This design was run with modified .lib files in place of the original ASAP7 PDK's. Gate delays, capacitances and power were changed (see the excerpt below), so these are not the results of the original ASAP7. The PDK's .lef, .gds and wire RC files are unchanged.

$ cat src/rtl/dmem_access_ctrl_pkg.sv
// dmem_access_ctrl_pkg: shared RV32I types, load/store funct3 codes and alignment check
package dmem_access_ctrl_pkg;
  typedef logic [31:0] rv32i_word;
  typedef enum logic [1:0] {IDLE, ACCESS, DONE} dmem_state_t;
  localparam logic [2:0] LB = 3'b000, LH = 3'b001, LW = 3'b010, LBU = 3'b100, LHU = 3'b101;
  localparam logic [2:0] SB = 3'b000, SH = 3'b001, SW = 3'b010;
  function automatic logic misaligned(input logic [2:0] f3, input logic [1:0] a, input logic wr);
    return !(f3 inside {LB, LH, LW} || (!wr && f3 inside {LBU, LHU}))
        || (f3[1:0] == 2'b01 && a[0]) || (f3[1:0] == 2'b10 && a != 2'b00);
  endfunction
endpackage

$ cat src/rtl/dmem_access_ctrl_load_extend.sv
// load_extend: lane-align raw read data and sign/zero extend it by funct3
module load_extend
  import dmem_access_ctrl_pkg::*;
(
  input  logic [2:0] funct3,
  input  logic [1:0] addr_lo,
  input  rv32i_word  rdata,
  output rv32i_word  data
);
  rv32i_word sh;
  assign sh = rdata >> {addr_lo, 3'b000};
  assign data = funct3 == LB  ? {{24{sh[7]}}, sh[7:0]}
              : funct3 == LBU ? {24'b0, sh[7:0]}
              : funct3 == LH  ? {{16{sh[15]}}, sh[15:0]}
              : funct3 == LHU ? {16'b0, sh[15:0]} : sh;
endmodule

$ cat src/rtl/dmem_access_ctrl_mask_gen.sv
// mask_gen: byte-lane mask for a byte, half or word access at the given offset
module mask_gen (
  input  logic [2:0] funct3,
  input  logic [1:0] addr_lo,
  output logic [3:0] rv32i_mem_wmask
);
  assign rv32i_mem_wmask = funct3[1:0] == 2'b00 ? 4'b0001 << addr_lo
                         : funct3[1:0] == 2'b01 ? (addr_lo[1] ? 4'b1100 : 4'b0011)
                         : funct3[1:0] == 2'b10 ? 4'b1111 : 4'b0000;
endmodule

$ cat src/rtl/dmem_access_ctrl.sv
// dmem_access_ctrl: MEM-stage sequencer issuing one data-memory access per request with stall and timeout
module dmem_access_ctrl
  import dmem_access_ctrl_pkg::*;
#(
  parameter int TIMEOUT = 64
) (
  input  logic        clk,
  input  logic        rst_n,
  input  logic        req_valid,
  input  logic        req_write,
  input  logic [2:0]  req_funct3,
  input  logic [31:0] req_addr,
  input  logic [31:0] req_wdata,
  output logic        stall,
  output logic        rsp_valid,
  output logic [31:0] rsp_rdata,
  output logic        rsp_misalign,
  output logic        rsp_bus_err,
  output logic        dmem_read,
  output logic        dmem_write,
  output logic [31:0] dmem_address,
  output logic [31:0] dmem_wdata,
  output logic [3:0]  dmem_wmask,
  input  logic [31:0] dmem_rdata,
  input  logic        dmem_resp
);
  localparam int CW = TIMEOUT > 1 ? $clog2(TIMEOUT) : 1;
  dmem_state_t state, state_n;
  logic [CW-1:0] cnt;
  logic [31:0] addr_q, wdata_q, rdata_q;
  logic [2:0] f3_q;
  logic [3:0] mask_q, mask;
  logic wr_q, mis_q, err_q, bad, tmo, accept;
  rv32i_word ext;
  mask_gen u_mask (.funct3(req_funct3), .addr_lo(req_addr[1:0]), .rv32i_mem_wmask(mask));
  load_extend u_ext (.funct3(f3_q), .addr_lo(addr_q[1:0]), .rdata(dmem_rdata), .data(ext));
  assign bad = misaligned(req_funct3, req_addr[1:0], req_write);
  assign tmo = TIMEOUT > 0 && cnt == CW'(TIMEOUT - 1);
  assign accept = state == IDLE && req_valid;
  assign dmem_address = {addr_q[31:2], 2'b00};
  assign dmem_wdata = wdata_q;
  assign dmem_wmask = mask_q;
  assign rsp_rdata = state == DONE ? rdata_q : '0;
  assign rsp_misalign = state == DONE && mis_q;
  assign rsp_bus_err = state == DONE && err_q;
  // state register; reset abandons any access in flight
  always_ff @(posedge clk or negedge rst_n)
    if (!rst_n) state <= IDLE;
    else state <= state_n;
  // next state and handshake outputs; stall is forced low while reset is held
  always_comb begin
    state_n = state;
    stall = 1'b0;
    rsp_valid = 1'b0;
    dmem_read = 1'b0;
    dmem_write = 1'b0;
    case (state)
      IDLE: begin
        stall = req_valid && rst_n;
        state_n = req_valid ? (bad ? DONE : ACCESS) : IDLE;
      end
      ACCESS: begin
        stall = 1'b1;
        dmem_read = !wr_q;
        dmem_write = wr_q;
        state_n = dmem_resp || tmo ? DONE : ACCESS;
      end
      DONE: begin
        rsp_valid = 1'b1;
        state_n = IDLE;
      end
      default: state_n = IDLE;
    endcase
  end
  // request capture, response latching and the ACCESS cycle counter
  always_ff @(posedge clk or negedge rst_n)
    if (!rst_n) begin
      cnt <= '0;
      addr_q <= '0;
      wdata_q <= '0;
      rdata_q <= '0;
      f3_q <= '0;
      mask_q <= '0;
      wr_q <= 1'b0;
      mis_q <= 1'b0;
      err_q <= 1'b0;
    end else begin
      cnt <= state == ACCESS ? cnt + 1'b1 : '0;
      if (accept) begin
        addr_q <= req_addr;
        f3_q <= req_funct3;
        wr_q <= req_write;
        wdata_q <= req_wdata << {req_addr[1:0], 3'b000};
        mask_q <= mask;
        mis_q <= bad;
        err_q <= 1'b0;
        rdata_q <= '0;
      end
      if (state == ACCESS && dmem_resp) rdata_q <= wr_q ? '0 : ext;
      else if (state == ACCESS && tmo) err_q <= 1'b1;
    end
endmodule

$ cat config.mk
export PLATFORM = asap7
export DESIGN_NAME = dmem_access_ctrl
export DESIGN_NICKNAME = d
export VERILOG_FILES = /design/src/rtl/dmem_access_ctrl_pkg.sv /design/src/rtl/dmem_access_ctrl_load_extend.sv /design/src/rtl/dmem_access_ctrl_mask_gen.sv /design/src/rtl/dmem_access_ctrl.sv
export SDC_FILE = /design/constraint.sdc
export NUM_CORES = 1
export LEC_CHECK = 0
export ABC_AREA = 1
export BC_NLDM_LIB_FILES = /design/modified/asap7sc7p5t_AO_RVT_FF_nldm_211120.lib /design/modified/asap7sc7p5t_INVBUF_RVT_FF_nldm_220122.lib /design/modified/asap7sc7p5t_OA_RVT_FF_nldm_211120.lib /design/modified/asap7sc7p5t_SIMPLE_RVT_FF_nldm_211120.lib /design/modified/asap7sc7p5t_SEQ_RVT_FF_nldm_220123.lib
export BUFFER_PORTS_ARGS = -buffer_cell BUFx4_ASAP7_75t_R
export CAP_MARGIN = 20
export CORE_MARGIN = 1
export CORE_UTILIZATION = 50
export CORNER = BC
export CTS_CLUSTER_SIZE = 10
export DETAILED_ROUTE_END_ITERATION = 16
export GPL_ROUTABILITY_DRIVEN = 0
export PLACE_DENSITY = 0.82
export SLEW_MARGIN = 25
export SYNTH_ARGS = -nofsm -noshare
export SYNTH_HDL_FRONTEND = slang
export SYNTH_SLANG_ARGS = --single-unit
export TNS_END_PERCENT = 50
$ cat constraint.sdc
# times in ps, capacitances in fF
create_clock -name clk -period 140 [get_ports clk]
set_clock_uncertainty 5 [all_clocks]
set_input_delay 28 -clock clk [delete_from_list [all_inputs] [get_ports clk]]
set_output_delay 28 -clock clk [all_outputs]
set_load 10 [all_outputs]
$ cat asap7_excerpts/config.mk
# Excerpt of asap7/config.mk
# The design's config.mk overrides what is set with ?=.
export DONT_USE_CELLS          = *x1p*_ASAP7* *xp*_ASAP7*
export DONT_USE_CELLS          += SDF* ICG*
export IO_PLACER_H             ?= M4
export IO_PLACER_V             ?= M5
export MIN_ROUTING_LAYER       ?= M2
export MIN_CLK_ROUTING_LAYER   ?= M4
export MAX_ROUTING_LAYER       ?= M7
$ cat asap7_excerpts/tech.lef
# Excerpt of asap7/lef/asap7_tech_1x_201209.lef
LAYER M2
  TYPE ROUTING ;
  DIRECTION HORIZONTAL ;
  WIDTH 0.018 ;
  PITCH 0.045 0.036 ;
END M2
LAYER M3
  TYPE ROUTING ;
  DIRECTION VERTICAL ;
  PITCH 0.036 ;
  WIDTH 0.018 ;
END M3
LAYER M4
  TYPE ROUTING ;
  DIRECTION HORIZONTAL ;
  PITCH 0.048 ;
  WIDTH 0.024 ;
END M4
LAYER M5
  TYPE ROUTING ;
  DIRECTION VERTICAL ;
  PITCH 0.048 ;
  WIDTH 0.024 ;
END M5
LAYER M6
  TYPE ROUTING ;
  DIRECTION HORIZONTAL ;
  PITCH 0.064 ;
  WIDTH 0.032 ;
END M6
LAYER M7
  TYPE ROUTING ;
  DIRECTION VERTICAL ;
  PITCH 0.064 ;
  WIDTH 0.032 ;
  TYPE ROUTING ;
  DIRECTION VERTICAL ;
END M7
# Excerpt of asap7/lef/asap7sc7p5t_28_R_1x_220121a.lef
SITE asap7sc7p5t
  CLASS CORE ;
  SIZE 0.054 BY 0.270 ;
END asap7sc7p5t
$ cat asap7_excerpts/setRC.tcl
# Excerpt of asap7/setRC.tcl
# Resistance in kohm and capacitance in fF, per um of wire. Final timing uses extracted values instead.
set_layer_rc -layer M2 -resistance 4.62311E-02 -capacitance 1.84542E-01
set_layer_rc -layer M3 -resistance 3.63251E-02 -capacitance 1.53955E-01
set_layer_rc -layer M4 -resistance 2.03083E-02 -capacitance 1.89434E-01
set_layer_rc -layer M5 -resistance 1.93005E-02 -capacitance 1.71593E-01
set_layer_rc -layer M6 -resistance 1.18619E-02 -capacitance 1.76146E-01
set_layer_rc -layer M7 -resistance 1.25311E-02 -capacitance 1.47030E-01
set_wire_rc -signal -resistance 3.23151E-02 -capacitance 1.73323E-01
set_wire_rc -clock -resistance 5.13971E-02 -capacitance 1.44549E-01
$ cat asap7_excerpts/modified/cells.lib
/* modified .lib (not the original values) */
/* An excerpt, not the whole library; the values are the modified ones that the flow read. Cells:
   for some kinds of gate, the type with the most instances after synthesis of the first run. Some
   cells of the worst setup path after layout of the first run are included. Delay tables are given
   for some arcs of that path, cut to the rows and columns near its slews and loads. Further tables
   are examples, with their first few index points only. All files have the units and conditions of
   the first. Everything else is left out. */
/* /design/modified/asap7sc7p5t_AO_RVT_FF_nldm_211120.lib (modified) */
library (asap7sc7p5t_AO_RVT_FF_nldm_211120) {
  delay_model : table_lookup;
  capacitive_load_unit (1,ff);
  leakage_power_unit : "1pW";
  time_unit : "1ps";
  voltage_unit : "1V";
  nom_voltage : 0.77;
  lu_table_template (delay_template_7x7_x1) {
    variable_1 : input_net_transition;
    variable_2 : total_output_net_capacitance;
  }
  cell (AO21x1_ASAP7_75t_R) {
    area : 0.08748;
    leakage_power () {
      value : 42.6479;
    }
    pin (Y) {
      direction : output;
      function : "(A1 * A2) + (B)";
      max_capacitance : 46.08;
      timing () {
        related_pin : "A1";
        timing_sense : positive_unate;
        timing_type : combinational;
        cell_rise (delay_template_7x7_x1) {
          index_1 ("5, 10");
          index_2 ("0.72, 1.44, 2.88");
          values ( \
            "13.0438, 15.4501, 19.7602", \
            "13.9726, 16.3828, 20.6872" \
          );
        }
      }
    }
    pin (A1) {
      direction : input;
      capacitance : 0.539407;
      rise_capacitance : 0.539407;
      fall_capacitance : 0.532089;
    }
    pin (A2) {
      direction : input;
      capacitance : 0.551731;
      rise_capacitance : 0.551731;
      fall_capacitance : 0.551581;
    }
    pin (B) {
      direction : input;
      capacitance : 0.551983;
      rise_capacitance : 0.545332;
      fall_capacitance : 0.551983;
    }
  }
}
/* /design/modified/asap7sc7p5t_INVBUF_RVT_FF_nldm_220122.lib (modified) */
library (asap7sc7p5t_INVBUF_RVT_FF_nldm_211120) {
  lu_table_template (delay_template_7x7_x1) {
    variable_1 : input_net_transition;
    variable_2 : total_output_net_capacitance;
  }
  cell (BUFx12f_ASAP7_75t_R) {
    area : 0.26244;
    pin (Y) {
      direction : output;
      function : "A";
      max_capacitance : 368.64;
      timing () {
        related_pin : "A";
        timing_sense : positive_unate;
        timing_type : combinational;
        cell_rise (delay_template_7x7_x1) {
          index_1 ("5, 10");
          index_2 ("5.76, 11.52");
          values ( \
            "9.65099, 11.1757", \
            "10.8979, 12.4192" \
          );
        }
      }
    }
    pin (A) {
      direction : input;
      capacitance : 2.00335;
      rise_capacitance : 2.00335;
      fall_capacitance : 1.99962;
    }
  }
  cell (BUFx2_ASAP7_75t_R) {
    area : 0.0729;
    leakage_power () {
      value : 59.1454;
    }
    pin (Y) {
      direction : output;
      function : "A";
      max_capacitance : 92.16;
    }
    pin (A) {
      direction : input;
      capacitance : 0.444322;
      rise_capacitance : 0.444322;
      fall_capacitance : 0.444064;
    }
  }
  cell (BUFx6f_ASAP7_75t_R) {
    area : 0.1458;
    pin (Y) {
      direction : output;
      function : "A";
      max_capacitance : 184.32;
      timing () {
        related_pin : "A";
        timing_sense : positive_unate;
        timing_type : combinational;
        cell_rise (delay_template_7x7_x1) {
          index_1 ("20, 40, 80");
          index_2 ("5.76, 11.52");
          values ( \
            "13.9401, 16.3383", \
            "16.8274, 19.2857", \
            "20.6064, 23.1468" \
          );
        }
      }
    }
    pin (A) {
      direction : input;
      capacitance : 1.02653;
      rise_capacitance : 1.02653;
      fall_capacitance : 1.02381;
    }
  }
  cell (INVx1_ASAP7_75t_R) {
    area : 0.04374;
    leakage_power () {
      value : 17.9389;
    }
    pin (Y) {
      direction : output;
      function : "!A";
      max_capacitance : 46.08;
    }
    pin (A) {
      direction : input;
      capacitance : 0.731576;
      rise_capacitance : 0.731535;
      fall_capacitance : 0.731576;
    }
  }
  cell (INVx3_ASAP7_75t_R) {
    area : 0.0729;
    pin (Y) {
      direction : output;
      function : "!A";
      max_capacitance : 92.16;
      timing () {
        related_pin : "A";
        timing_sense : negative_unate;
        timing_type : combinational;
        cell_rise (delay_template_7x7_x1) {
          index_1 ("20, 40, 80");
          index_2 ("5.76, 11.52, 23.04, 46.08");
          values ( \
            "12.1132, 17.2403, 26.7392, 45.4803", \
            "16.2226, 22.9564, 33.282, 52.0682", \
            "21.8216, 30.6303, 44.4297, 65.2845" \
          );
        }
      }
    }
    pin (A) {
      direction : input;
      capacitance : 2.09661;
      rise_capacitance : 2.09578;
      fall_capacitance : 2.09661;
    }
  }
}
/* /design/modified/asap7sc7p5t_OA_RVT_FF_nldm_211120.lib (modified) */
library (asap7sc7p5t_OA_RVT_FF_nldm_211120) {
  lu_table_template (delay_template_7x7_x1) {
    variable_1 : input_net_transition;
    variable_2 : total_output_net_capacitance;
  }
  power_lut_template (power_template_7x7_x1) {
    variable_1 : input_transition_time;
    variable_2 : total_output_net_capacitance;
  }
  cell (OAI21x1_ASAP7_75t_R) {
    area : 0.11664;
    leakage_power () {
      value : 52.1975;
    }
    pin (Y) {
      direction : output;
      function : "(!A1 * !A2) + (!B)";
      max_capacitance : 46.08;
      timing () {
        related_pin : "A1";
        timing_sense : negative_unate;
        timing_type : combinational;
        cell_rise (delay_template_7x7_x1) {
          index_1 ("5, 10");
          index_2 ("0.72, 1.44");
          values ( \
            "5.9468, 7.44123", \
            "7.12103, 8.59201" \
          );
        }
      }
      internal_power () {
        related_pin : "B";
        when : "(!A1 * A2)";
        rise_power (power_template_7x7_x1) {
          index_1 ("5, 10, 20");
          index_2 ("0.72, 1.44, 2.88");
          values ( \
            "0.358665, 0.3656, 0.375246", \
            "0.350356, 0.354541, 0.363383", \
            "0.350455, 0.353631, 0.35694" \
          );
        }
      }
    }
    pin (A1) {
      direction : input;
      capacitance : 0.991368;
      rise_capacitance : 0.991368;
      fall_capacitance : 0.979936;
    }
    pin (A2) {
      direction : input;
      capacitance : 0.863136;
      rise_capacitance : 0.862088;
      fall_capacitance : 0.863136;
    }
    pin (B) {
      direction : input;
      capacitance : 1.10311;
      rise_capacitance : 1.10262;
      fall_capacitance : 1.10311;
    }
  }
}
/* /design/modified/asap7sc7p5t_SIMPLE_RVT_FF_nldm_211120.lib (modified) */
library (asap7sc7p5t_SIMPLE_RVT_FF_nldm_250407) {
  lu_table_template (delay_template_7x7) {
    variable_1 : input_net_transition;
    variable_2 : total_output_net_capacitance;
  }
  power_lut_template (power_template_7x7) {
    variable_1 : input_transition_time;
    variable_2 : total_output_net_capacitance;
  }
  cell (AND3x1_ASAP7_75t_R) {
    area : 0.08748;
    cell_leakage_power : 49.0065;
    leakage_power () {
      value : 49.0065;
    }
    pin (Y) {
      direction : output;
      function : "(A * B * C)";
      max_capacitance : 46.08;
    }
    pin (A) {
      direction : input;
      capacitance : 0.653322;
      rise_capacitance : 0.652422;
      fall_capacitance : 0.653322;
    }
    pin (B) {
      direction : input;
      capacitance : 0.612447;
      rise_capacitance : 0.612447;
      fall_capacitance : 0.601276;
    }
    pin (C) {
      direction : input;
      capacitance : 0.645417;
      rise_capacitance : 0.645417;
      fall_capacitance : 0.633478;
    }
  }
  cell (AND3x4_ASAP7_75t_R) {
    area : 0.20412;
    pin (Y) {
      direction : output;
      function : "(A * B * C)";
      max_capacitance : 184.32;
      timing () {
        related_pin : "A";
        timing_sense : positive_unate;
        timing_type : combinational;
        cell_rise (delay_template_7x7) {
          index_1 ("5, 10, 20");
          index_2 ("2.88, 5.76");
          values ( \
            "18.1502, 20.9845", \
            "19.4651, 22.2981", \
            "22.1221, 24.9437" \
          );
        }
      }
    }
    pin (A) {
      direction : input;
      capacitance : 1.08526;
      rise_capacitance : 1.08323;
      fall_capacitance : 1.08526;
    }
    pin (B) {
      direction : input;
      capacitance : 1.04071;
      rise_capacitance : 1.04071;
      fall_capacitance : 1.00843;
    }
    pin (C) {
      direction : input;
      capacitance : 1.07619;
      rise_capacitance : 1.07619;
      fall_capacitance : 1.0428;
    }
  }
  cell (NAND2x1_ASAP7_75t_R) {
    area : 0.08748;
    cell_leakage_power : 70.8321;
    leakage_power () {
      value : 70.8321;
    }
    pin (Y) {
      direction : output;
      function : "(!A) + (!B)";
      max_capacitance : 46.08;
      timing () {
        related_pin : "A";
        timing_sense : negative_unate;
        timing_type : combinational;
        cell_rise (delay_template_7x7) {
          index_1 ("5, 10, 20");
          index_2 ("0.72, 1.44");
          values ( \
            "5.27336, 6.6349", \
            "6.38791, 7.75758", \
            "8.36012, 9.98981" \
          );
        }
      }
      internal_power () {
        related_pin : "B";
        rise_power (power_template_7x7) {
          index_1 ("5, 10, 20");
          index_2 ("0.72, 1.44");
          values ( \
            "0.163165, 0.178392", \
            "0.148816, 0.162027", \
            "0.143743, 0.151647" \
          );
        }
      }
    }
    pin (A) {
      direction : input;
      capacitance : 1.07898;
      rise_capacitance : 1.07898;
      fall_capacitance : 1.04531;
    }
    pin (B) {
      direction : input;
      capacitance : 1.08055;
      rise_capacitance : 1.07894;
      fall_capacitance : 1.08055;
    }
  }
  cell (NOR2x1_ASAP7_75t_R) {
    area : 0.08748;
    cell_leakage_power : 23.8539;
    leakage_power () {
      value : 23.8539;
    }
    pin (Y) {
      direction : output;
      function : "(!A * !B)";
      max_capacitance : 46.08;
      timing () {
        related_pin : "A";
        timing_sense : negative_unate;
        timing_type : combinational;
        cell_rise (delay_template_7x7) {
          index_1 ("5, 10");
          index_2 ("0.72, 1.44, 2.88");
          values ( \
            "5.69748, 7.28375, 10.3863", \
            "6.72087, 8.35777, 11.4758" \
          );
        }
      }
    }
    pin (A) {
      direction : input;
      capacitance : 0.99139;
      rise_capacitance : 0.958003;
      fall_capacitance : 0.99139;
    }
    pin (B) {
      direction : input;
      capacitance : 1.00481;
      rise_capacitance : 1.00481;
      fall_capacitance : 1.00303;
    }
  }
  cell (OR2x2_ASAP7_75t_R) {
    area : 0.08748;
    cell_leakage_power : 75.8273;
    leakage_power () {
      value : 75.8273;
    }
    pin (Y) {
      direction : output;
      function : "(A) + (B)";
      max_capacitance : 92.16;
      timing () {
        related_pin : "A";
        timing_sense : positive_unate;
        timing_type : combinational;
        cell_rise (delay_template_7x7) {
          index_1 ("5, 10, 20");
          index_2 ("1.44, 2.88");
          values ( \
            "10.4271, 12.1465", \
            "11.5664, 13.2813", \
            "13.7137, 15.4286" \
          );
        }
      }
    }
    pin (A) {
      direction : input;
      capacitance : 0.465036;
      rise_capacitance : 0.454824;
      fall_capacitance : 0.465036;
    }
    pin (B) {
      direction : input;
      capacitance : 0.463354;
      rise_capacitance : 0.463354;
      fall_capacitance : 0.462892;
    }
  }
  cell (TIEHIx1_ASAP7_75t_R) {
    area : 0.04374;
    cell_leakage_power : 0.804307;
    leakage_power () {
      value : 0.804307;
    }
    pin (H) {
      direction : output;
      function : "1";
    }
  }
}
/* /design/modified/asap7sc7p5t_SEQ_RVT_FF_nldm_220123.lib (modified) */
library (asap7sc7p5t_SEQ_RVT_FF_nldm_220123) {
  lu_table_template (delay_template_7x7) {
    variable_1 : input_net_transition;
    variable_2 : total_output_net_capacitance;
  }
  power_lut_template (passive_power_template_7x1) {
    variable_1 : input_transition_time;
  }
  cell (DFFASRHQNx1_ASAP7_75t_R) {
    area : 0.37908;
    leakage_power () {
      value : 127.75;
    }
    pin (QN) {
      direction : output;
      function : "IQN";
      max_capacitance : 46.08;
      timing () {
        related_pin : "CLK";
        timing_sense : non_unate;
        timing_type : rising_edge;
        cell_fall (delay_template_7x7) {
          index_1 ("5, 10, 20");
          index_2 ("2.88, 5.76");
          values ( \
            "33.1972, 40.0368", \
            "34.2891, 41.1267", \
            "36.2804, 43.1183" \
          );
        }
      }
    }
    pin (CLK) {
      direction : input;
      capacitance : 0.52831;
      rise_capacitance : 0.52831;
      fall_capacitance : 0.528106;
      internal_power () {
        when : "(!D * !RESETN * !SETN * !QN)";
        rise_power (passive_power_template_7x1) {
          index_1 ("5, 10, 20");
          values ( \
            "0.163905, 0.161533, 0.159236" \
          );
        }
      }
    }
    pin (D) {
      direction : input;
      capacitance : 0.6546;
      rise_capacitance : 0.6546;
      fall_capacitance : 0.651537;
    }
    pin (RESETN) {
      direction : input;
      capacitance : 0.843054;
      rise_capacitance : 0.843054;
      fall_capacitance : 0.840318;
    }
    pin (SETN) {
      direction : input;
      capacitance : 1.22268;
      rise_capacitance : 1.22022;
      fall_capacitance : 1.22268;
    }
    ff (IQN,IQNN) {
      clear : "!SETN";
      clocked_on : "CLK";
      next_state : "!D";
      preset : "!RESETN";
    }
  }
}
Results with the modified .lib:
## Word level (Yosys, flattened, before mapping)

Index checks and enable logic that the tools add are counted.

| operators by class | value |
|---|---|
| add/sub/neg operators | 1 |
| equal/unequal tests | 12 |
| shift-type cells | 3 |
| multiplexer cells | 24 |
| reduce and logical (&&, ||, !) cells | 24 |

Operator list:

| cell | number |
|---|---|
| 32-bit two-way mux | 8 |
| 32-bit by 5-bit left shift with 32-bit output | 1 |
| 32-bit by 5-bit right shift with 32-bit output | 1 |
| 4-bit two-way mux | 4 |
| 3-bit equality test (second input constant) | 4 |
| 1-bit logical AND | 9 |
| 6-bit by 1-bit adder with 6-bit output (second input constant) | 1 |
| 3-bit by 1-bit equality test with 1-bit output (second input constant) | 2 |
| 6-bit equality test (second input constant) | 1 |
| 3-bit logical NOT | 2 |
| 1-bit two-way mux | 6 |
| 2-bit two-way mux | 3 |
| 6-bit two-way mux | 1 |
| 2-bit nonzero test | 3 |
| 2-bit by 1-bit equality test with 1-bit output (second input constant) | 2 |
| 2-bit equality test (second input constant) | 2 |
| 2-bit logical NOT | 2 |
| 1-bit logical OR | 4 |
| 2-bit one-hot mux with 2 select lines | 1 |
| 1-bit by 2-bit left shift with 4-bit output (first input constant) | 1 |
| 3-bit by 2-bit equality test with 1-bit output (second input constant) | 1 |
| 1-bit logical NOT | 3 |
| 3-bit nonzero test | 1 |
| 1-bit one-hot mux with 2 select lines | 1 |

| storage, ports and cells | value |
|---|---|
| register bits | 114 |
| input bits | 104 |
| word-level logic and storage cells | 74 |

## Depth between registers and ports, before layout

Gate-level depths: netlist of the first run.

| depth | value |
|---|---|
| word-level depth | 10 |
| mapped depth | 9 |
| mapped depth without buffers | 8 |

## By module

Synthesis of the first run repeated with hierarchy kept, for this count alone.

| second synthesis, totals | value |
|---|---|
| cells, all modules | 942 |
| area total of the unflattened synthesis | 121.378 µm² |

By module, submodules not included:

| module | times used | cells an instance | area each (µm²) | seq. area each (µm²) |
|---|---|---|---|---|
| dmem_access_ctrl | 1 | 749 | 101.550 | 43.215 |
| load_extend | 1 | 180 | 18.473 | 0.000 |
| mask_gen | 1 | 13 | 1.356 | 0.000 |

## Worst setup path after synthesis of the first run

OpenSTA, ideal clock, no wires.

| timing | value |
|---|---|
| kind | flip-flop to output port |
| start | reg state[1] |
| end | out stall |
| arrival time | 123.6 ps |
| data required time | 107.0 ps |
| setup slack | -16.6 ps |
| stages on the path, launching flop included | 5 |
| path buffers | 1 |
| path through | DFFASRHQNx1 -> NAND3x2 -> INVx2 -> BUFx3 -> AO21x1 |

| on the way | value |
|---|---|
| longest elaborated chain between the ends | 2 |

Ends and longest elaborated chain:

| item | RTL line | source |
|---|---|---|
| start, declared | dmem_access_ctrl.sv:28 | `dmem_state_t state, state_n;` |
| start signal, assigned | dmem_access_ctrl.sv:49 | `else state <= state_n;` |
| 2-bit by 1-bit equality test with 1-bit output or 2-bit logical NOT (tied branches) | dmem_access_ctrl.sv:57 | `case (state)` |
| 1-bit one-hot mux with 2 select lines * | dmem_access_ctrl.sv:57 |  |
| end, declared | dmem_access_ctrl.sv:14 | `output logic stall,` |

Every way passes the cells marked *; elsewhere a longest branch is shown, timed or not.

## Worst setup path in the final report of the first run

| timing | value |
|---|---|
| start | reg state[1] |
| end | out rsp_rdata[2] |

| on the way | value |
|---|---|
| longest elaborated chain between the ends | 2 |

Ends and longest elaborated chain:

| item | RTL line | source |
|---|---|---|
| 2-bit equality test | dmem_access_ctrl.sv:43 | `assign rsp_rdata = state == DONE ? rdata_q : '0;` |
| 32-bit two-way mux | dmem_access_ctrl.sv:43 |  |
| end, declared | dmem_access_ctrl.sv:16 | `output logic [31:0] rsp_rdata,` |

Every way passes these cells.

## The excerpt's cells in the synthesized netlist of the first run

Cells by type:

| library cell | number | area of all instances (µm²) |
|---|---|---|
| INVx1 | 155 | 6.780 |
| DFFASRHQNx1 | 114 | 43.215 |
| NAND2x1 | 89 | 7.786 |
| OAI21x1 | 85 | 9.914 |
| AO21x1 | 69 | 6.036 |
| BUFx2 | 67 | 4.884 |
| AND3x1 | 51 | 4.461 |
| NOR2x1 | 24 | 2.100 |
| BUFx6f | 8 | 1.166 |
| OR2x2 | 3 | 0.262 |
| INVx3 | 3 | 0.219 |
| TIEHIx1 | 1 | 0.044 |
| other types (14) | 158 | 17.452 |
| all cells | 827 | 104.320 |

## Worst setup path after layout of the first run, arc by arc

Extracted parasitics: loads include the wires, and delays are computed at the effective capacitance, not at the whole load.

| start of the path | value |
|---|---|
| kind | flip-flop to output port |
| launch clock arrival | 45.4 ps |

Arcs:

| library cell | timing arc | edge in and out | wire delay to the input (ps) | input slew (ps) | fanout | load capacitance (fF) | arc delay (ps) | arrival at the output (ps) |
|---|---|---|---|---|---|---|---|---|
| DFFASRHQNx1 | CLK to QN | rise to fall | 0.0 | 9.7 | 3 | 4.21 | 37.1 | 82.6 |
| INVx3 | A to Y | fall to rise | 0.5 | 25.0 | 8 | 11.55 | 17.4 | 100.5 |
| BUFx6f | A to Y | rise to rise | 1.6 | 28.1 | 8 | 9.72 | 16.2 | 118.4 |
| AND3x4 | A to Y | rise to rise | 1.5 | 12.7 | 1 | 2.43 | 19.6 | 139.5 |
| BUFx12f | A to Y | rise to rise | 0.4 | 9.4 | 1 | 10.59 | 11.2 | 151.1 |

| end of the path | value |
|---|---|
| arrival time | 152.9 ps |
| data required time | 107.0 ps |
| setup slack | -45.9 ps |

Results with the modified .lib:
==> results of run 1 <==
metrics by stage:
stage | setup slack [ps] | total power (W) | std cells | cell area (sq um) | TNS, ps
detailed placement | -1.69 | 0.00309 | 1223 | 134 | -5.83
CTS | -44.9 | 0.00427 | 1263 | 147 | -1927
finish | -45.9 | 0.00441 | 1294 | 154 | -2646
floorplan | -4.87 | 0.00260 | 941 | 110 | -182
global placement | 0.457 | 0.00308 | 1223 | 134 | 0
global route | -51.3 | 0.00456 | 1294 | 154 | -3064
worst min-delay path: stages:
cell    delay [ps]
BUFx2            8
BUFx4           14
BUFx6f          18
layout by cell type, fill, tap and decap left out, types with 2 or more instances in the layout:
master / instances
INVx1: 153
BUFx4: 124
BUFx6f: 51
BUFx4f: 46
BUFx3: 35
OAI21x1: 85
OAI22x1: 22
DFFASRHQNx1: 114
BUFx2: 5
BUFx12f: 41
BUFx10: 17
INVx3: 6
AND2x2: 45
NAND2x2: 8
AO21x2: 2
NOR2x1: 23
OA21x2: 25
AND3x1: 20
AO21x1: 68
NAND3x1: 3
OR2x2: 3
INVx4: 3
INVx2: 6
TIELOx1: 2
AOI21x1: 18
NOR2x2: 3
TIEHIx1: 114
AO22x1: 22
AND3x4: 31
INVx5: 7
NAND2x1: 81
Yosys cell counts (all sizes together) (3+ instances only):
cell type  number  area share
AND2           46       0.039
DFFASRHQN     114        0.41
NAND2          89       0.075
OA21           25       0.024
OR2             3      0.0025
NOR2           26       0.023
AND3           51       0.043
BUF            87       0.069
OAI22          22       0.031
AO22           22       0.028
AO21           70       0.059
INV           162       0.069
NAND3           4      0.0074
AOI21          18       0.020
OAI21          85       0.095
logic make-up after synthesis:
group | Yosys count | synth area share
compound gates | 242 | 0.257
buf+inv | 249 | 0.138
flops | 114 | 0.414
other cells | 2 | 0.000839
simple gates | 220 | 0.190
metal layers:
| metal | global-route usage | part of all wire | wire (um) |
|---|---|---|---|
| M5 | 0.0302 | 0.040 | 107 |
| M3 | 0.237 | 0.51 | 1390 |
| M6 | 0 | 0 | 0 |
| M7 | 0 | 0 | 0 |
| M2 | 0.231 | 0.31 | 837 |
| M4 | 0.0609 | 0.14 | 367 |
sequential cells by signal, summed over array words and instances (netlist names):
name	flops
cnt	6
state	2
dmem_wdata	32
addr_q	32
rdata_q	32
dmem_wmask	4
err_q	1
mis_q	1
f3_q	3
wr_q	1
report_power, final:
part | total, W | internal (W) | leakage, nW | switching (W)
clock network | 0.00111 | 0.000500 | 2.87 | 0.000607
registers | 0.000734 | 0.000618 | 8.36 | 0.000116
logic | 0.00257 | 0.000797 | 54.0 | 0.00178
layout make-up:
type,count,area [sq um]
clock buffer,18,3.60
clock inverter,14,1.27
fill,930,52.2
inverter,162,7.30
multi-input combinational,462,50.8
sequential,114,43.2
tap,106,3.09
tie,116,5.07
timing repair buffer,302,39.7
worst min path at each step:
| stage | start | endpoint | slack [ps] | depth (start not counted) |
|---|---|---|---|---|
| final | rst_n | rdata_q[11] | 2 | 3 |
| after global routing | rst_n | rdata_q[8] | -1 | 3 |
| after CTS | req_funct3[2] | state[0] | 0.03 | 4 |
| after detailed placement | dmem_wdata[25] | dmem_wdata[25] | 21 | 1 |
| after global placement | dmem_wdata[28] | dmem_wdata[28] | 21 | 1 |
| after floorplan | rst_n | addr_q[0] | 11 | 0 |
repair_timing:
action | 4_1_cts | 5_1_grt
hold buffers | 3 | 2
resized for setup | 137 | 118
endpoints found under the setup margin | 60 | 163
setup buffers | 3 | 24
pin swaps | 2 | 25
cloned | 2 | 7
hold endpoints to repair | 4 | 9
==> results_dict.tcl, run 1 <==
set metrics [dict create \
    dp_hpwl_um 1870 \
    setup_viol 133 \
    hold_path_class "primary input to asynchronous set/reset pin" \
    grt_max_degree 79 \
    cts_buffers 17 \
    clock_latency_ps 45 \
    drc 0 \
    yosysSeqAreaShare 0.414 \
    dieHeight_um 16.4 \
    hold_ws_ps 1.55 \
    avgViaCountPerCell 6.52 \
    crit_arrival_ps 153 \
    synthDistinctLibCells 26 \
    cpMaxStageDelayCell "DFFASRHQNx1" \
    worst_pin_slew_ps 185 \
    violations "setup timing" \
    die_area_sq_um 270 \
    cts_num_sinks 114 \
    final_period_minus_worst_setup_slack_ps 186 \
    hold_violations 0 \
    worstRegToRegCells 10 \
    p_leak_nw 65.2 \
    coreArea_sq_um 206 \
    area_growth_pct 47.7 \
    cp-end-kind "primary output" \
    detail_route.first_pass.iterations 4 \
    drive_gt1_frac 0.389 \
    path_depth 4 \
    fin_util 0.747 \
    cts_buffer_depth 2 \
    crit_fanout 8 \
    postRouteWirelength_um 2710 \
    relSlewSlack 0.421 \
    rows 53 \
    critical_path.top_delay_family "buffers and inverters" \
    max_freq_mhz 5380 \
    timing.rr.start "state[0]" \
    cts_tree "built" \
    io_buffer_count 207 \
    initial_utilization 0.506 \
    worst_path_largest_cell_delay_ps 37 \
    rrSetupSlack_ps -25 \
    critPathBufInv 3 \
    h-tree-depth 4 \
    crit_chain "INVx3 -> BUFx6f -> AND3x4 -> BUFx12f" \
    syn_avg_cell_area_sq_um 0.126 \
    finalCritPeriodShare 1.33 \
    ys_seq_elements 114 \
    async_reset_ff_frac 1.00 \
    fp.dieW_um 16.4 \
    n_antenna_cell 0 \
    io_pins 210 \
    drt_iter0_drc 140 \
    timing.final.ws_setup_ps -45.9 \
    grt_remaining_overflow 0 \
    start_kind "flop" \
    grt_usage 0.114 \
    path_clk_slew_ps 10 \
    worstSetupPathType "flop to primary output" \
    dr_total_vias 8438 \
    required_ps 107 \
    cp-endpoint "rsp_rdata[2]" \
    grt_pass1_vias 7827 \
    timing.rr.end "rdata_q[6]" \
    wire_per_inst_um 2.09 \
    powerDensity_mw_per_mm2 28600 \
    ant_nets 0 \
    syn_inst 827 \
    status "complete, but fails checks" \
    slew_viol_final 0 \
    ys_warn_count 1 \
    synth_flop_cell "DFFASRHQNx1" \
    rsz0062_at_grt "yes" \
    cp-startpoint "state[1]" \
    grt_pass1_wl_um 3910 \
    root_buffer "BUFx4" \
    max-cap-violations 0 \
    vdd_drop_max_v 0.00924 \
    final_nets 1279 \
    syn_area_sq_um 104 \
]
Power figures use the tool's default switching activity.
==> run 2: changes to the inputs <==
CORE_MARGIN = 1.5   (was 1)
SETUP_SLACK_MARGIN = 50.0   (was default)
Results with the modified .lib:
==> results_dict.tcl, run 2 (synthesis results as in run 1) <==
set metrics [dict create \
    final_nets 1299 \
    start_kind "flop" \
    powerDensity_mw_per_mm2 28800 \
    postRouteWirelength_um 2930 \
    drc 0 \
    timing.final.ws_setup_ps -43.4 \
    dieHeight_um 17.4 \
    grt_max_degree 50 \
    worst_pin_slew_ps 92.4 \
    dp_hpwl_um 2030 \
    power_frac_comb 0.608 \
    cts_tree "built" \
    required_ps 107 \
    die_area_sq_um 304 \
    crit_chain "INVx3 -> BUFx6f -> NOR2x2 -> AO21x2 -> BUFx6f" \
    io_pins 210 \
    layout_commonest_cell "INVx1" \
    fin_util 0.788 \
    final_period_minus_worst_setup_slack_ps 183 \
    area_growth_pct 55.9 \
    p_clk_frac 0.232 \
    seq_power_share 0.160 \
    cts_num_sinks 114 \
    wire_per_inst_um 2.23 \
    critical_path.top_delay_family "buffers and inverters" \
    grt_usage 0.114 \
    fp.dieW_um 17.4 \
    timing.rr.start "state[1]" \
    grt_remaining_overflow 0 \
    dr_total_vias 8662 \
    h-tree-depth 4 \
    avgViaCountPerCell 6.59 \
    crit_top_cell "BUFx6f" \
    worstRegToRegCells 11 \
    worst_path_largest_cell_delay_ps 34 \
    placed_cells 1221 \
    clock_latency_ps 46 \
    cpMaxStageDelayCell "DFFASRHQNx1" \
    cts_buffers 17 \
    final_cell_mix "INVx1 (124), DFFASRHQNx1 (114), TIEHIx1 (114)" \
    ant_nets 0 \
    swShare 0.560 \
    hold_path_class "primary input to asynchronous set/reset pin" \
    coreArea_sq_um 206 \
    n_antenna_cell 0 \
    crit_arrival_ps 150 \
    io_buffer_count 207 \
    m4_length_um 419 \
    max-cap-violations 0 \
    status "complete, but fails checks" \
    vdd_drop_max_v 0.00973 \
    hold_violations 0 \
    p_switching_w 0.00262 \
    finalCritPeriodShare 1.31 \
    drt_iter0_drc 161 \
    drive_gt1_frac 0.446 \
    max_freq_mhz 5450 \
    p_leak_nw 73.0 \
    relSlewSlack 0.711 \
    grt_pass1_vias 8303 \
    timing.rr.end "rdata_q[25]" \
    wl_m3_um 1470 \
    rows 53 \
    initial_utilization 0.506 \
    slew_viol_final 0 \
    worstSetupPathType "flop to primary output" \
    power.internal_w 0.00206 \
    setup_viol 113 \
    critPathBufInv 3 \
    crit_fanout 7 \
    highest-signal-layer "M5" \
    drt-m2-wl_um 898 \
    cp-end-kind "primary output" \
    rsz0062_at_grt "yes" \
    violations "setup timing" \
    path_clk_slew_ps 10 \
    detail_route.first_pass.iterations 3 \
    cts_buffer_depth 2 \
    root_buffer "BUFx4" \
    instances_no_fill 1314 \
    rrSetupSlack_ps -38 \
    grt_pass1_wl_um 4390 \
]
==> run 2: worst reg2reg max path, stage by stage, from the launching register on <==
cell and delay [ps]:
DFFASRHQNx1 33, INVx3 13, BUFx6f 15, NOR2x2 7, BUFx3 11, BUFx6f 9
BUFx6f 9, BUFx6f 9, AND3x4 22, INVx4 10, BUFx6f 14, OAI21x1 9
==> run 2: power by group through the flow <==
stage,Sequential [W],Combinational (W),Clock [W]
6_report,0.000747,0.00284,0.00109
3_5_place_dp,0.000738,0.00238,0
2_1_floorplan,0.000719,0.00190,0
3_3_place_gp,0.000733,0.00237,0
4_1_cts,0.000735,0.00275,0.00109
5_1_grt,0.000759,0.00295,0.00113
==> run 2: per-layer routing <==
layer,vias to the layer above,GRT usage
M4,139,0.0609
M5,0,0.0365
M2,4681,0.224
M6,0,0
M3,639,0.235
M1,3203,-
M7,-,0
==> run 2: area by class of cell <==
| cell class | count | area (sq um) |
|---|---|---|
| repair buffers | 322 | 45.0 |
| multi-input cells | 462 | 53.7 |
| fillers | 846 | 43.7 |
| clock buffers | 17 | 3.37 |
| well taps | 106 | 3.09 |
| clock inverters | 15 | 1.31 |
| flip-flops and latches | 114 | 43.2 |
| tie cells | 116 | 5.07 |
| inverters | 162 | 7.80 |
==> run 2: worst max-delay path by stage <==
stage | from | to | slack, ps | cells past startpoint
CTS | state[1] | stall | -43 | 5
global placement | state[1] | rsp_rdata[28] | -7 | 4
floorplan | state[1] | stall | -5 | 4
finish | state[1] | stall | -43 | 5
detailed placement | state[1] | rsp_rdata[29] | -8 | 4
global route | state[1] | stall | -48 | 5
==> run 2: what timing repair did <==
action / CTS / global route
hold buffers: 4 / 1
cloned: 4 / 6
hold endpoints to repair: 30 / 1
setup buffers: 31 / 15
resized for setup: 353 / 53
pin swaps: 34 / 39
setup endpoints to repair: 218 / 218
==> run 2: stage by stage <==
| stage | TNS [ps] | hold slack (ps) | instance area (sq um) | setup WS [ps] | total power, W |
|---|---|---|---|---|---|
| 2_1_floorplan | -133 | 11.0 | 112 | -4.87 | 0.00262 |
| 3_3_place_gp | -170 | 21.5 | 136 | -6.75 | 0.00310 |
| 3_5_place_dp | -226 | 21.7 | 136 | -7.64 | 0.00311 |
| 4_1_cts | -2102 | 0.504 | 158 | -42.8 | 0.00457 |
| 5_1_grt | -3218 | 1.07 | 163 | -48.1 | 0.00484 |
| 6_report | -2785 | 1.37 | 163 | -43.4 | 0.00468 |
